### src/rtl/common_pkg.sv
// Shared types for the clock UI path: command pulses, UI modes and
// millisecond-to-tick conversion.
package common_pkg;

  typedef struct packed {
    logic set_time;
    logic set_alarm;
    logic toggle_alarm;
    logic left;
    logic up;
    logic display_time;
  } clock_op_t;

  typedef enum logic [1:0] {
    UI_DISPLAY   = 2'b00,
    UI_SET_TIME  = 2'b01,
    UI_SET_ALARM = 2'b10
  } ui_mode_t;

  typedef enum logic [1:0] {
    BP_IDLE  = 2'b00,
    BP_PRESS = 2'b01,
    BP_HELD  = 2'b10
  } bp_state_t;

  // A duration that rounds below one tick still takes one tick.
  function automatic int ms_to_ticks(input int ms, input int freq);
    longint t;
    t = (longint'(ms) * longint'(freq)) / 64'sd1000;
    return (t < 64'sd1) ? 1 : int'(t);
  endfunction

  function automatic int max3(input int a, input int b, input int c);
    int m;
    m = (a > b) ? a : b;
    return (m > c) ? m : c;
  endfunction

endpackage

### src/rtl/button_press_detector.sv
// One push-button: 2-FF sync, debounce, arm-on-release, and the
// short / long / auto-repeat press classifier.
module button_press_detector
  import common_pkg::*;
#(
  parameter int DEBOUNCE_TICKS   = 1,
  parameter int LONG_PRESS_TICKS = 2,
  parameter int REPEAT_TICKS     = 1,
  parameter int BTN_ACTIVE_LOW   = 1
) (
  input  logic i_clk,
  input  logic i_rst,
  input  logic i_btn,
  output logic o_pressed,
  output logic o_short,
  output logic o_long,
  output logic o_repeat
);

  localparam int CW = $clog2(max3(DEBOUNCE_TICKS, LONG_PRESS_TICKS, REPEAT_TICKS) + 1);
  localparam logic PAD_PRESSED = (BTN_ACTIVE_LOW != 0) ? 1'b0 : 1'b1;
  localparam logic [CW-1:0] DEB_LAST  = CW'(DEBOUNCE_TICKS - 1);
  localparam logic [CW-1:0] LONG_LAST = CW'(LONG_PRESS_TICKS - 1);
  localparam logic [CW-1:0] REP_LAST  = CW'(REPEAT_TICKS - 1);

  logic          sync1_q, sync2_q, sample;
  logic          deb_q, deb_d, armed_q, armed_d;
  logic [CW-1:0] deb_cnt_q, deb_cnt_d, hold_q, hold_d, rep_q, rep_d;
  bp_state_t     st_q, st_d;

  // Sync and debounce start from "pressed" so a button held through reset
  // never produces the release that arms the detector.
  always_ff @(posedge i_clk or posedge i_rst) begin
    if (i_rst) begin
      sync1_q   <= PAD_PRESSED;
      sync2_q   <= PAD_PRESSED;
      deb_q     <= 1'b1;
      deb_cnt_q <= '0;
      armed_q   <= 1'b0;
      st_q      <= BP_IDLE;
      hold_q    <= '0;
      rep_q     <= '0;
    end else begin
      sync1_q   <= i_btn;
      sync2_q   <= sync1_q;
      deb_q     <= deb_d;
      deb_cnt_q <= deb_cnt_d;
      armed_q   <= armed_d;
      st_q      <= st_d;
      hold_q    <= hold_d;
      rep_q     <= rep_d;
    end
  end

  assign sample = (sync2_q == PAD_PRESSED);

  always_comb begin
    deb_d     = deb_q;
    deb_cnt_d = '0;
    armed_d   = armed_q;
    if (sample != deb_q) begin
      if (deb_cnt_q == DEB_LAST) begin
        deb_d = sample;
        if (!sample) armed_d = 1'b1;
      end else begin
        deb_cnt_d = deb_cnt_q + CW'(1);
      end
    end
  end

  always_comb begin
    st_d     = st_q;
    hold_d   = hold_q;
    rep_d    = rep_q;
    o_short  = 1'b0;
    o_long   = 1'b0;
    o_repeat = 1'b0;
    case (st_q)
      BP_IDLE: begin
        if (armed_q && deb_q) begin
          st_d   = BP_PRESS;
          hold_d = '0;
        end
      end
      BP_PRESS: begin
        if (!deb_q) begin
          o_short = 1'b1;
          st_d    = BP_IDLE;
        end else if (hold_q == LONG_LAST) begin
          o_long = 1'b1;
          st_d   = BP_HELD;
          rep_d  = '0;
        end else begin
          hold_d = hold_q + CW'(1);
        end
      end
      BP_HELD: begin
        if (!deb_q) begin
          st_d = BP_IDLE;
        end else if (rep_q == REP_LAST) begin
          o_repeat = 1'b1;
          rep_d    = '0;
        end else begin
          rep_d = rep_q + CW'(1);
        end
      end
      default: st_d = BP_IDLE;
    endcase
  end

  assign o_pressed = deb_q & armed_q;

endmodule

### src/rtl/clock_button_decoder.sv
// Two-button UI front end: per-button gestures plus UI mode become
// registered one-cycle clock_op_t command pulses.
module clock_button_decoder
  import common_pkg::*;
#(
  parameter int CLOCK_FREQUENCY = 2,
  parameter int DEBOUNCE_MS     = 20,
  parameter int LONG_PRESS_MS   = 1000,
  parameter int REPEAT_MS       = 200,
  parameter int BTN_ACTIVE_LOW  = 1
) (
  input  logic      i_clk,
  input  logic      i_rst,
  input  logic      i_btn_a,
  input  logic      i_btn_b,
  output clock_op_t o_clock_control,
  output ui_mode_t  o_mode
);

  localparam int DEB_T  = ms_to_ticks(DEBOUNCE_MS, CLOCK_FREQUENCY);
  localparam int LONG_T = ms_to_ticks(LONG_PRESS_MS, CLOCK_FREQUENCY);
  localparam int REP_T  = ms_to_ticks(REPEAT_MS, CLOCK_FREQUENCY);

  logic      a_p, a_short, a_long, a_rep;
  logic      b_p, b_short, b_long, b_rep;
  logic      chord_q, chord_d, both, a_evt, b_evt;
  clock_op_t op_q, op_d;
  ui_mode_t  mode_q, mode_d;

  button_press_detector #(
    .DEBOUNCE_TICKS(DEB_T), .LONG_PRESS_TICKS(LONG_T),
    .REPEAT_TICKS(REP_T), .BTN_ACTIVE_LOW(BTN_ACTIVE_LOW)
  ) u_btn_a (
    .i_clk(i_clk), .i_rst(i_rst), .i_btn(i_btn_a),
    .o_pressed(a_p), .o_short(a_short), .o_long(a_long), .o_repeat(a_rep)
  );

  button_press_detector #(
    .DEBOUNCE_TICKS(DEB_T), .LONG_PRESS_TICKS(LONG_T),
    .REPEAT_TICKS(REP_T), .BTN_ACTIVE_LOW(BTN_ACTIVE_LOW)
  ) u_btn_b (
    .i_clk(i_clk), .i_rst(i_rst), .i_btn(i_btn_b),
    .o_pressed(b_p), .o_short(b_short), .o_long(b_long), .o_repeat(b_rep)
  );

  assign both  = a_p & b_p;
  assign a_evt = a_short | a_long | a_rep;
  assign b_evt = b_short | b_long | b_rep;

  always_comb begin
    op_d    = '0;
    mode_d  = mode_q;
    chord_d = chord_q;
    if (both) begin
      chord_d = 1'b1;
    end else if (chord_q && !a_p && !b_p) begin
      chord_d          = 1'b0;
      op_d.display_time = 1'b1;
      mode_d           = UI_DISPLAY;
    end
    // Any A event takes the slot; a simultaneous B event is dropped.
    if (!(chord_q || both)) begin
      if (a_evt) begin
        if (mode_q == UI_DISPLAY) begin
          if (a_long) begin
            op_d.set_time = 1'b1;
            mode_d        = UI_SET_TIME;
          end
        end else if (a_short) begin
          op_d.left = 1'b1;
        end else if (a_long) begin
          op_d.display_time = 1'b1;
          mode_d            = UI_DISPLAY;
        end
      end else if (b_evt) begin
        if (mode_q == UI_DISPLAY) begin
          if (b_long) begin
            op_d.set_alarm = 1'b1;
            mode_d         = UI_SET_ALARM;
          end else if (b_short) begin
            op_d.toggle_alarm = 1'b1;
          end
        end else begin
          op_d.up = 1'b1;
        end
      end
    end
  end

  always_ff @(posedge i_clk or posedge i_rst) begin
    if (i_rst) begin
      op_q    <= '0;
      mode_q  <= UI_DISPLAY;
      chord_q <= 1'b0;
    end else begin
      op_q    <= op_d;
      mode_q  <= mode_d;
      chord_q <= chord_d;
    end
  end

  assign o_clock_control = op_q;
  assign o_mode          = mode_q;

endmodule

### config.mk
export PLATFORM = ihp-sg13g2
export DESIGN_NAME = clock_button_decoder
export DESIGN_NICKNAME = d
export VERILOG_FILES = /design/src/rtl/common_pkg.sv /design/src/rtl/button_press_detector.sv /design/src/rtl/clock_button_decoder.sv
export SDC_FILE = /design/constraint.sdc
export NUM_CORES = 1
export LEC_CHECK = 0
export BUFFER_PORTS_ARGS = -buffer_cell sg13g2_buf_2
export CORE_ASPECT_RATIO = 1.5
export CORE_UTILIZATION = 40
export DETAILED_ROUTE_END_ITERATION = 7
export PLACE_DENSITY_LB_ADDON = 0.15
export SYNTH_ARGS = -nofsm -noshare
export SYNTH_HDL_FRONTEND = slang
export SYNTH_SLANG_ARGS = --single-unit
export TNS_END_PERCENT = 30
### constraint.sdc
create_clock -name i_clk -period 1.1 [get_ports i_clk]
set_input_delay 0.22 -clock i_clk [delete_from_list [all_inputs] [get_ports i_clk]]
set_output_delay 0.22 -clock i_clk [all_outputs]
set_load 0.1 [all_outputs]
### ihp-sg13g2_excerpts/config.mk
# Some lines of ihp-sg13g2/config.mk
# A value set with ?= is a default, which the design's own settings replace.
export DONT_USE_CELLS += \
sg13g2_lgcp_1 \
sg13g2_sighold \
sg13g2_slgcp_1 \
sg13g2_dfrbp_2
export MIN_ROUTING_LAYER    ?= Metal2
export MAX_ROUTING_LAYER    ?= Metal5
### ihp-sg13g2_excerpts/tech.lef
# Some lines of ihp-sg13g2/lef/sg13g2_tech.lef
LAYER Metal2
  TYPE ROUTING ;
  DIRECTION VERTICAL ;
  PITCH 0.48 ;
  WIDTH 0.20 ;
END Metal2
LAYER Metal3
  TYPE ROUTING ;
  DIRECTION HORIZONTAL ;
  PITCH 0.42 ;
  WIDTH 0.20 ;
END Metal3
LAYER Metal4
  TYPE ROUTING ;
  DIRECTION VERTICAL ;
  PITCH 0.48 ;
  WIDTH 0.20 ;
END Metal4
LAYER Metal5
  TYPE ROUTING ;
  DIRECTION HORIZONTAL ;
  PITCH 0.42 ;
  WIDTH 0.20 ;
END Metal5
# Some lines of ihp-sg13g2/lef/sg13g2_stdcell.lef
SITE CoreSite
  CLASS CORE ;
  SIZE 0.48 BY 3.78 ;
END CoreSite
### ihp-sg13g2_excerpts/setRC.tcl
# Some lines of ihp-sg13g2/setRC.tcl
# kohm/um and pF/um, for estimates until the routed wires are extracted.
set_layer_rc -layer Metal2 -resistance 2.53519E-03 -capacitance 1.69121E-04
set_layer_rc -layer Metal3 -resistance 1.54329E-03 -capacitance 1.82832E-04
set_layer_rc -layer Metal4 -resistance 6.31424E-04 -capacitance 1.66454E-04
set_layer_rc -layer Metal5 -resistance 6.84051E-04 -capacitance 8.57431E-05
set_wire_rc -signal -resistance 2.07259E-03 -capacitance 1.73072E-04
set_wire_rc -clock -resistance 2.48603E-03 -capacitance 1.44812E-04
### ihp-sg13g2_excerpts/cells.lib
/* Parts of the Liberty data used for synthesis and timing (excerpt, values as in the source). It
   holds, for a selection of cell families, the type with the most instances after synthesis of the
   first run. It also covers part of the worst setup path after synthesis of the first run. Some of
   that path's arcs have their delay table, with only the index points near the path's slews and
   loads. Of an arc's conditions, only those that set its delay on the path are kept. Further tables
   are examples, with their first few index points only. Everything else is left out. */
/* ihp-sg13g2/lib/sg13g2_stdcell_typ_1p20V_25C.lib */
library (sg13g2_stdcell_typ_1p20V_25C) {
  delay_model : table_lookup;
  capacitive_load_unit (1,pf);
  leakage_power_unit : "1pW";
  time_unit : "1ns";
  voltage_unit : "1V";
  nom_temperature : 25;
  nom_voltage : 1.2;
  operating_conditions (sg13g2_stdcell_typ_1p20V_25C) {
    process : 1;
    temperature : 25;
    voltage : 1.2;
  }
  lu_table_template (TIMING_DELAY_7x7ds1) {
    variable_1 : input_net_transition;
    variable_2 : total_output_net_capacitance;
  }
  power_lut_template (passive_POWER_7x1ds1) {
    variable_1 : input_transition_time;
  }
  cell (sg13g2_a21oi_1) {
    area : 9.072;
    cell_leakage_power : 114.477;
    pin (Y) {
      direction : "output";
      function : "!((A1*A2)+B1)";
      max_capacitance : 0.3;
    }
    pin (A1) {
      direction : "input";
      capacitance : 0.00301392;
    }
    pin (A2) {
      direction : "input";
      capacitance : 0.00304949;
    }
    pin (B1) {
      direction : "input";
      capacitance : 0.00287829;
    }
  }
  cell (sg13g2_a22oi_1) {
    area : 10.8486;
    pin (Y) {
      direction : "output";
      function : "!((A1*A2)+(B1*B2))";
      max_capacitance : 0.3;
      timing () {
        related_pin : "B2";
        timing_sense : negative_unate;
        timing_type : combinational;
        when : "(A1 * !A2)";
        cell_rise (TIMING_DELAY_7x7ds1) {
          index_1 ("0.0966, 0.174");
          index_2 ("0.001, 0.0234");
          values ( \
            "0.0767183, 0.216653", \
            "0.0944001, 0.250369" \
          );
        }
      }
    }
    pin (A1) {
      direction : "input";
      capacitance : 0.00310361;
    }
    pin (A2) {
      direction : "input";
      capacitance : 0.00309569;
    }
    pin (B1) {
      direction : "input";
      capacitance : 0.00303787;
    }
    pin (B2) {
      direction : "input";
      capacitance : 0.00301539;
    }
  }
  cell (sg13g2_and4_1) {
    area : 14.5152;
    pin (X) {
      direction : "output";
      function : "(A*B*C*D)";
      max_capacitance : 0.3;
      timing () {
        related_pin : "C";
        timing_sense : positive_unate;
        timing_type : combinational;
        cell_rise (TIMING_DELAY_7x7ds1) {
          index_1 ("0.0966, 0.174");
          index_2 ("0.001, 0.0234");
          values ( \
            "0.163985, 0.247489", \
            "0.185561, 0.270213" \
          );
        }
      }
    }
    pin (A) {
      direction : "input";
      capacitance : 0.00236977;
    }
    pin (B) {
      direction : "input";
      capacitance : 0.00249579;
    }
    pin (C) {
      direction : "input";
      capacitance : 0.00249119;
    }
    pin (D) {
      direction : "input";
      capacitance : 0.00249915;
    }
  }
  cell (sg13g2_dfrbpq_1) {
    area : 48.9888;
    cell_leakage_power : 510.516;
    pin (Q) {
      direction : "output";
      function : "IQ";
      max_capacitance : 0.3;
      timing () {
        related_pin : "CLK";
        timing_sense : non_unate;
        timing_type : rising_edge;
        cell_fall (TIMING_DELAY_7x7ds1) {
          index_1 ("0.0186, 0.0966, 0.174");
          index_2 ("0.0648, 0.108, 0.18");
          values ( \
            "0.300859, 0.396453, 0.555453", \
            "0.338701, 0.434144, 0.593605", \
            "0.363899, 0.459339, 0.618299" \
          );
        }
      }
    }
    pin (CLK) {
      direction : "input";
      capacitance : 0.00276968;
      internal_power () {
        rise_power (passive_POWER_7x1ds1) {
          index_1 ("0.0186, 0.0966");
          values ( \
            "0.0110468, 0.0106605" \
          );
        }
      }
    }
    pin (D) {
      direction : "input";
      capacitance : 0.00141962;
    }
    pin (RESET_B) {
      direction : "input";
      capacitance : 0.00508666;
    }
    ff (IQ,IQN) {
      clear : "RESET_B'";
      clocked_on : "CLK";
      next_state : "D";
    }
  }
  cell (sg13g2_inv_1) {
    area : 5.4432;
    cell_leakage_power : 63.0032;
    pin (Y) {
      direction : "output";
      function : "!(A)";
      max_capacitance : 0.3;
    }
    pin (A) {
      direction : "input";
      capacitance : 0.00286745;
    }
  }
  cell (sg13g2_nand4_1) {
    area : 10.8864;
    pin (Y) {
      direction : "output";
      function : "!(A*B*C*D)";
      max_capacitance : 0.3;
      timing () {
        related_pin : "D";
        timing_sense : negative_unate;
        timing_type : combinational;
        cell_fall (TIMING_DELAY_7x7ds1) {
          index_1 ("0.0186, 0.0966");
          index_2 ("0.001, 0.0234");
          values ( \
            "0.0829563, 0.26089", \
            "0.108794, 0.289985" \
          );
        }
      }
    }
    pin (A) {
      direction : "input";
      capacitance : 0.00287103;
    }
    pin (B) {
      direction : "input";
      capacitance : 0.00301034;
    }
    pin (C) {
      direction : "input";
      capacitance : 0.00302907;
    }
    pin (D) {
      direction : "input";
      capacitance : 0.00299934;
    }
  }
  cell (sg13g2_nor2_1) {
    area : 7.2576;
    cell_leakage_power : 82.9235;
    pin (Y) {
      direction : "output";
      function : "!(A+B)";
      max_capacitance : 0.3;
    }
    pin (A) {
      direction : "input";
      capacitance : 0.00304068;
    }
    pin (B) {
      direction : "input";
      capacitance : 0.00291906;
    }
  }
  cell (sg13g2_nor2_2) {
    area : 10.8864;
    pin (Y) {
      direction : "output";
      function : "!(A+B)";
      max_capacitance : 0.3;
      timing () {
        related_pin : "A";
        timing_sense : negative_unate;
        timing_type : combinational;
        cell_rise (TIMING_DELAY_7x7ds1) {
          index_1 ("0.174, 0.3294, 0.6408, 1.263");
          index_2 ("0.001, 0.0234");
          values ( \
            "0.0745904, 0.16073", \
            "0.0886413, 0.198483", \
            "0.103554, 0.253653", \
            "0.12346, 0.326083" \
          );
        }
      }
    }
    pin (A) {
      direction : "input";
      capacitance : 0.00580332;
    }
    pin (B) {
      direction : "input";
      capacitance : 0.00560432;
    }
  }
}
[Word-level counts from Yosys, hierarchy flattened]
Cells that the tools add are included.
Word-level totals
  bits in registers: 33
  input port bits: 4
  output and inout port bits: 8
  logic and storage cells: 173
Cells by class
  add/subtract/negate cells: 6
  eq/ne operators: 22
  muxes and demuxes: 83
  bitwise logic cells: 9
  reduce and logical (&&, ||, !) cells: 29
Operator list (count)
  two-way mux 2 bit: 40
  two-way mux 1 bit: 36
  != test 2 x 1 -> 1 bit (second input constant): 8
  case mux 2 bit (2 select lines): 4
  AND reduction 4 bit: 4
  zero test 2 bit: 7
  adder 2 x 1 -> 2 bit (second input constant): 6
  case mux 2 bit (3 select lines): 2
  AND reduction 3 bit: 4
  nonzero test 2 bit: 5
  equality test 2 x 1 -> 1 bit (second input constant): 4
  != test 2 bit (second input constant): 4
  two-way mux 6 bit: 1
  != test 3 bit (second input constant): 2
  equality test 2 bit (second input constant): 2
  logical AND 1 bit: 4
  OR 1 bit: 4
  AND reduction 2 bit: 2
  bitwise AND 1 bit: 3
  zero test 1 bit: 2
  != test 1 bit: 2
  NOT 1 bit: 2
  logical OR 1 bit: 1

[Logic depth before layout (Yosys ltp)]
Gate-level depths: netlist of the first run.
  word-level depth: 11
  depth in mapped cells: 5
  depth with buffers taken out: 4

[By module]
A second synthesis of the first run with hierarchy kept.
Second synthesis, totals
  cells, all modules: 154
  area, all modules: 2755.8 µm²
By module, submodules not included
  button_press_detector: times used 2, cells an instance 58, area each 1028.7 µm², sequential area each 587.9 µm²
  clock_button_decoder: times used 1, cells an instance 38, area each 698.5 µm², sequential area each 440.9 µm²

[Least setup slack after synthesis of the first run]
No wires, ideal clock.
  kind: reg-to-reg
  start point: register mode_q[0], in the netlist o_mode[0]
  end point: register mode_q[1], in the netlist o_mode[1]
  library setup time: 130 ps
  arrival: 926 ps
  data required time: 970 ps
  setup slack: 44 ps
  cell stages (with the launch flop): 5
  path buffers: 0
  period minus slack after synthesis: 1056 ps
  cell sequence: dfrbpq_1 nor2_2 and4_1 nand4_1 a22oi_1
Between the ends
  longest elaborated chain between the ends: 5
  elaborated cells between the ends (all ways): 6
  those cells by class: 5 x mux; 1 x reduce/logical
Ends and longest elaborated chain
  start: declaration: line clock_button_decoder.sv:28  | ui_mode_t mode_q, mode_d;
  start signal: assignment: line clock_button_decoder.sv:97  | mode_q <= mode_d;
  zero test 2 bit *: line clock_button_decoder.sv:64, clock_button_decoder.sv:76
  two-way mux 2 bit: line clock_button_decoder.sv:76  | if (mode_q == UI_DISPLAY) begin
  two-way mux 2 bit: line clock_button_decoder.sv:75  | end else if (b_evt) begin
  two-way mux 2 bit *: line clock_button_decoder.sv:63  | if (a_evt) begin
  two-way mux 2 bit *: line clock_button_decoder.sv:62  | if (!(chord_q || both)) begin
  named net mode_d[1]: line clock_button_decoder.sv:28
The timed path passes the listed nets; every way through them passes the cells marked *.
A chain may end at the register's enable or synchronous reset.

[Worst setup path after layout of the first run]
  start point: register u_btn_b.hold_q[0]
  end point: register mode_q[1], in the netlist o_mode[1]
Between the ends
  longest elaborated chain between the ends: 9
  elaborated cells between the ends (all ways): 11
  those cells by class: 1 x eq/ne; 8 x mux; 2 x bitwise
Ends and longest elaborated chain
  start: declaration: line button_press_detector.sv:28  | logic [CW-1:0] deb_cnt_q, deb_cnt_d, hold_q, hold_d, rep_q, rep_d;
  start signal: assignment: line button_press_detector.sv:50  | hold_q <= hold_d;
  equality test 2 x 1 -> 1 bit *: line button_press_detector.sv:89  | end else if (hold_q == LONG_LAST) begin
  two-way mux 1 bit *: line button_press_detector.sv:89
  two-way mux 1 bit *: line button_press_detector.sv:86  | if (!deb_q) begin
  two-way mux 1 bit *: line button_press_detector.sv:78  | case (st_q)
  two-way mux 2 bit or OR 1 bit (tied branches): line clock_button_decoder.sv:77, clock_button_decoder.sv:48
  two-way mux 2 bit or OR 1 bit (tied branches): line clock_button_decoder.sv:76, clock_button_decoder.sv:48
  two-way mux 2 bit *: line clock_button_decoder.sv:75
  two-way mux 2 bit *: line clock_button_decoder.sv:63
  two-way mux 2 bit *: line clock_button_decoder.sv:62
  named net mode_d[1]: line clock_button_decoder.sv:28
Marked as above.

[Use of the excerpt's cells after synthesis of the first run]
Instances and area
  dfrbpq_1: count 33, area of all instances 1616.6 µm²
  inv_1: count 13, area of all instances 70.8 µm²
  nor2_1: count 11, area of all instances 79.8 µm²
  a21oi_1: count 8, area of all instances 72.6 µm²
  and4_1: count 3, area of all instances 43.5 µm²
  a22oi_1: count 3, area of all instances 32.5 µm²
  nand4_1: count 2, area of all instances 21.8 µm²
  nor2_2: count 2, area of all instances 21.8 µm²
  types not in the excerpt (21): count 59, area of all instances 714.9 µm²
  all cells: count 134, area of all instances 2674.3 µm²

[Cell delays on the worst setup path before layout of the first run]
No wires, ideal clock.
Start of the path
  kind: reg-to-reg
  launch clock arrival: 0.0000 ns
Arcs
  dfrbpq_1: arc CLK -> Q, transitions rise -> fall, input slew 0.0000 ns, load capacitance 0.1109 pF, cell delay 0.3938 ns
  nor2_2: arc A -> Y, transitions fall -> rise, input slew 0.3398 ns, load capacitance 0.0118 pF, cell delay 0.1427 ns
  and4_1: arc C -> X, transitions rise -> rise, input slew 0.1191 ns, load capacitance 0.0031 pF, cell delay 0.1782 ns
  nand4_1: arc D -> Y, transitions rise -> fall, input slew 0.0401 ns, load capacitance 0.0058 pF, cell delay 0.1281 ns
  a22oi_1: arc B2 -> Y, transitions fall -> rise, input slew 0.1138 ns, load capacitance 0.0014 pF, cell delay 0.0833 ns
At the end point
  arrival: 0.9261 ns
  data required time: 0.9703 ns
  setup slack: 0.0442 ns

==> metrics.txt, run 1 <==
Clock Skew 0.00392 ns; top sig layer Metal4; Post-synth top flop dfrbpq_1; drt initial violations 59; fillcell total 400; Distinct cells, synth 29; via count of the first global-routing pass 982; GP Congestion 0.459; Post-Synthesis Cells 134; flops & latches, synth 33; GRT Overall Usage 4.14%; largest net degree at the start of global routing 9; Port Buf Inserts 11; post-DR vias/cell 5.76; hold depth 1; Detail Route Metal4 WL 28 um; CP max stage cell dfrbpq_1; IR drop worst, VDD 3.89 mV; period utilization 85.5%; synth warn 1; Die H 135 um; RSZ-0062 raised after global routing false; Finished Layout Cells 167; reg2reg end o_mode[1]; Post-Syn Area 2670 um^2; status completed; Final setup viols 0; tap cells 0; Placed Cells 151; final WL 3580 um; diodes inserted 0; CP required 1.20 ns; Critical Path, Cell by Cell nor2b_2 > and4_1 > nand4_1 > a22oi_1; Reg area 1620 um^2; TritonRoute pass-1 iters 4; Slew headroom 91.4%; R2R depth 4; reg2reg start u_btn_b.hold_q[0]; Setup crit end kind flip-flop; CP max stage delay 0.22 ns; antenna-violating nets left 0; Hold Crit Endpoint u_btn_a.sync1_q; vias post-DR 962; Worst R2R Setup Slack 0.16 ns; Starting Density 41.1%; CP top delay family simple AND/OR/NAND/NOR gates; Die Span X 102 um; Slew @ Worst Pin 0.215 ns; cts hold-fix bufs 0; Final TNS setup 0 ns; pwr dens 1070 nW/um^2; hpwl dp 2590 um; clock slew at reported path FFs 0.04 ns; first-pass GRT wire length 5730 um; critical path class flip-flop to flip-flop; Hold Path Origin i_btn_a; Max-Cap Viols 0; Core Rows 26; CTS Root Cell buf_4; H-tree Lvls 3; crit path max fanout 5; Post-route DRC 0; syn nets 138; Area Growth Syn to Fin 10.4%; min-delay worst type input pin to flip-flop; arrival time worst endpoint 1.04 ns; Post-CTS Resized 0; gr ovfl total 0; Clock Latency Late Sink 0.22 ns; Num Clock Sinks 33; IO Pins 12; Clock Tree Buf Depth 2; crit path launch type flip-flop; core area 6510 um^2; share of layout cells above drive strength 1 19.2%; Metal2 wire length 2060 um; Pins Over Slew Limit 0; Num CTS Buffers 9; pins over their fanout limit 0; Hold Slack 0.0804 ns; fin nets 166; setup bufs post-CTS 0; initial antenna violation count 0; Max Clock Freq 1.06 GHz; leak pwr 234 nW; die footprint 13800 um^2; TritonCTS clock tree built; mean post-synth cell area 20.0 um^2; buffers and inverters on the worst path 0; Multi-input gate area 918 um^2; Routed WL per cell 21.4 um; Period minus WS final 0.941 ns; Final Hold Viols 0; DR WL Metal3 1490 um; sequential-to-total area share from yosys stat 60.5%
layer usage:
layer   GRT usage [%]  vias to the layer above
Metal1              -                      543
Metal5              0                        -
Metal3           5.70                        4
Metal4              0                        0
Metal2           11.8                      415
cells in the final DEF, fill, tap and decap left out, types with 6 or more instances in the layout:
| master | n |
|---|---|
| buf_4 | 9 |
| a21oi_1 | 8 |
| inv_1 | 20 |
| buf_2 | 13 |
| nor2b_1 | 6 |
| nor3_1 | 8 |
| dfrbpq_1 | 33 |
| nor2_1 | 11 |
| o21ai_1 | 7 |
| mux2_1 | 6 |
cell families after synthesis:
family,Yosys count,share of synthesized area [%]
AND/OR/NAND/NOR,54,19.5
flip-flops,33,60.5
AO/OA/AOI/OAI,21,7.80
buffers and inverters,15,5.22
multiplexers,7,4.82
XOR/XNOR,4,2.17
metrics by stage:
step | utilization (%) | instance area, um^2 | power, mW | worst slack (ns)
global route | 45.3 | 2950 | 3.30 | 0.106
floorplan | - | 2670 | 2.47 | 0.0442
finish | 45.3 | 2950 | 3.16 | 0.159
global placement | 42.8 | 2780 | 2.56 | 0.197
detailed placement | 42.8 | 2780 | 2.57 | 0.175
CTS | 45.3 | 2950 | 3.19 | 0.168
power by group:
group	switching [mW]	internal, mW	total [mW]
combinational	0.398	0.259	0.657
clock	0.295	0.318	0.614
sequential	0.0904	1.80	1.89
total	0.784	2.38	3.16
worst register-to-register path: cells and delay by family, from the launching register on:
| kind | cells | stage delay (ns) |
|---|---|---|
| DFF | 1 | 0.22 |
| AOI/OAI and AO/OA | 1 | 0.09 |
| and+or+nand+nor | 3 | 0.50 |
final cells by class:
type	count	area share, %
Sequential cell	33	54.8
Multi-Input combinational cell	86	31.1
Timing Repair Buffer	19	6.02
Clock buffer	9	4.43
Inverter	13	2.40
Clock inverter	7	1.29
flip-flops by register name, indices dropped and copies added (netlist names), 2 cells and up:
| signal | cells |
|---|---|
| u_btn_b.st_q | 2 |
| u_btn_b.rep_q | 2 |
| u_btn_b.deb_cnt_q | 2 |
| u_btn_a.deb_cnt_q | 2 |
| u_btn_a.st_q | 2 |
| o_mode | 2 |
| u_btn_a.rep_q | 2 |
| u_btn_b.hold_q | 2 |
| o_clock_control | 6 |
| u_btn_a.hold_q | 2 |
synth_stat cells (2+ instances only):
library cell  number  share of area, %
a21oi_1            8               2.7
nor2b_1            6               2.0
nand2_1            4               1.1
o21ai_1            7               2.4
mux2_1             6               4.1
inv_1             13               2.6
a22oi_1            3               1.2
nand2b_1           3               1.0
nor2_2             2              0.81
or2_1              2              0.68
nor2b_2            5               2.4
xnor2_1            4               2.2
nand3_1            2              0.68
nand4_1            2              0.81
and4_1             3               1.6
nor3_1             8               2.7
a21o_1             2              0.95
dfrbpq_1          33                60
nor2_1            11               3.0
worst max-delay path by stage:
stage / to / from / depth (start not counted) / slack (ns)
3_5_place_dp: u_btn_a.rep_q[0] / u_btn_a.st_q[0] / 4 / 0.17
6_report: o_mode[1] / u_btn_b.hold_q[0] / 4 / 0.16
4_1_cts: u_btn_a.rep_q[0] / u_btn_a.st_q[0] / 4 / 0.17
2_1_floorplan: o_mode[1] / o_mode[0] / 4 / 0.04
3_3_place_gp: o_mode[1] / u_btn_b.hold_q[0] / 4 / 0.20
5_1_grt: o_clock_control[3] / u_btn_b.deb_q / 4 / 0.11
(Power assumes the default switching activity.)
==> run 2: changes to the inputs <==
CORE_UTILIZATION = 46   (was 40)
==> metrics.txt, run 2 (synthesized netlist as in run 1, its figures left out) <==
TritonRoute pass-1 iters 4; fillcell total 315; RSZ-0062 raised after global routing false; H-tree Lvls 3; fin nets 168; IR drop worst, VDD 4.46 mV; CP required 1.20 ns; drt initial violations 76; gr ovfl total 0; first-pass GRT wire length 5990 um; post-DR vias/cell 6.07; diodes inserted 0; final WL 3670 um; pwr dens 1070 nW/um^2; max reg flops 6; Core Util, Final 52.5%; final worst slack 0.146 ns; pre-CTS setup slack 0.161 ns; Post-route DRC 0; Core Rows 24; Max Clock Freq 1.05 GHz; Final Hold Viols 0; via count of the first global-routing pass 1031; Period minus WS final 0.954 ns; Final TNS setup 0 ns; clock slew at reported path FFs 0.04 ns; setup bufs post-CTS 0; die footprint 12500 um^2; arrival time worst endpoint 1.06 ns; hpwl dp 2740 um; Final setup viols 0; vias post-DR 1026; crit path max fanout 7; CTS Root Cell buf_4; DP Area 2780 um^2; IO Pins 12; Post-CTS Resized 0; cts hold-fix bufs 0; period utilization 86.7%; Clock Latency Late Sink 0.22 ns; Die Span X 97.3 um; Critical Path, Cell by Cell nor2b_1 > a21oi_1 > nor2_1 > mux2_1; pins over their fanout limit 0; Slew headroom 90.8%; CP top delay family simple AND/OR/NAND/NOR gates; Max-Cap Viols 0; core area 5620 um^2; Num CTS Buffers 9; GRT Overall Usage 4.70%; Setup crit end kind flip-flop; CP max stage delay 0.25 ns; critical path class flip-flop to flip-flop; Final Cell Area 2950 um^2; Die H 128 um; commonest non-fill, non-tap cell in the layout dfrbpq_1; Pins Over Slew Limit 0; CP max stage cell dfrbpq_1; leak pwr 181 nW; status completed; min-delay worst type input pin to flip-flop; overall power 3.15 mW; Clock Skew 0.00220 ns; Clock Tree Buf Depth 2; Slew @ Worst Pin 0.231 ns; TritonCTS clock tree built; initial antenna violation count 0; antenna-violating nets left 0; GP Congestion 0.476; Port Buf Inserts 11; share of layout cells above drive strength 1 17.8%; Num Clock Sinks 33; Starting Density 47.6%; largest net degree at the start of global routing 9; crit path launch type flip-flop; commonest cells after routing, fill and taps aside dfrbpq_1, inv_1, buf_2; buffers and inverters on the worst path 0; tap cells 0; Routed WL per cell 21.7 um; Area Growth Syn to Fin 10.2%
-- run 2: changes by cell type in the layout (fill, tap and decap cells not counted), sizes merged --
cell / change
buf: +2
-- run 2: area by class of cell --
class | instances | area (um^2) | area share (%)
Sequential cell | 33 | 1620 | 54.8
Clock buffer | 9 | 131 | 4.43
Timing Repair Buffer | 21 | 174 | 5.91
Multi-Input combinational cell | 86 | 918 | 31.1
Clock inverter | 7 | 38.1 | 1.29
Inverter | 13 | 70.8 | 2.40
-- run 2: routing by layer --
layer / track usage (%) / wire length [um] / vias up
Metal2: 13.8 / 2190 / 462
Metal1: - / - / 549
Metal3: 6.12 / 1430 / 15
Metal4: 0 / 50 / 0
Metal5: 0 / 0 / -
-- run 2: through the flow --
step	hold WS [ns]	instances
finish	0.0841	169
global route	0.0581	169
CTS	0.0727	169
detailed placement	0.184	153
global placement	0.184	153
floorplan	0.184	134
-- run 2: final timing paths --
check | cells after the start | from | slack (ns) | to
min in group asynchronous | 2 | i_rst | 0.31 | u_btn_b.hold_q[1]
min reg2reg | 0 | u_btn_b.sync1_q | 0.19 | u_btn_b.sync2_q
max in group asynchronous | 3 | i_rst | 0.49 | o_clock_control[0]
max reg2reg | 4 | u_btn_a.st_q[0] | 0.15 | u_btn_a.rep_q[0]
min | 1 | i_btn_a | 0.08 | u_btn_a.sync1_q
max | 4 | u_btn_a.st_q[0] | 0.15 | u_btn_a.rep_q[0]
-- run 2: report_power, final --
group | switching [mW] | internal (mW)
sequential | 0.0918 | 1.80
combinational | 0.405 | 0.257
clock | 0.279 | 0.318
total | 0.775 | 2.38
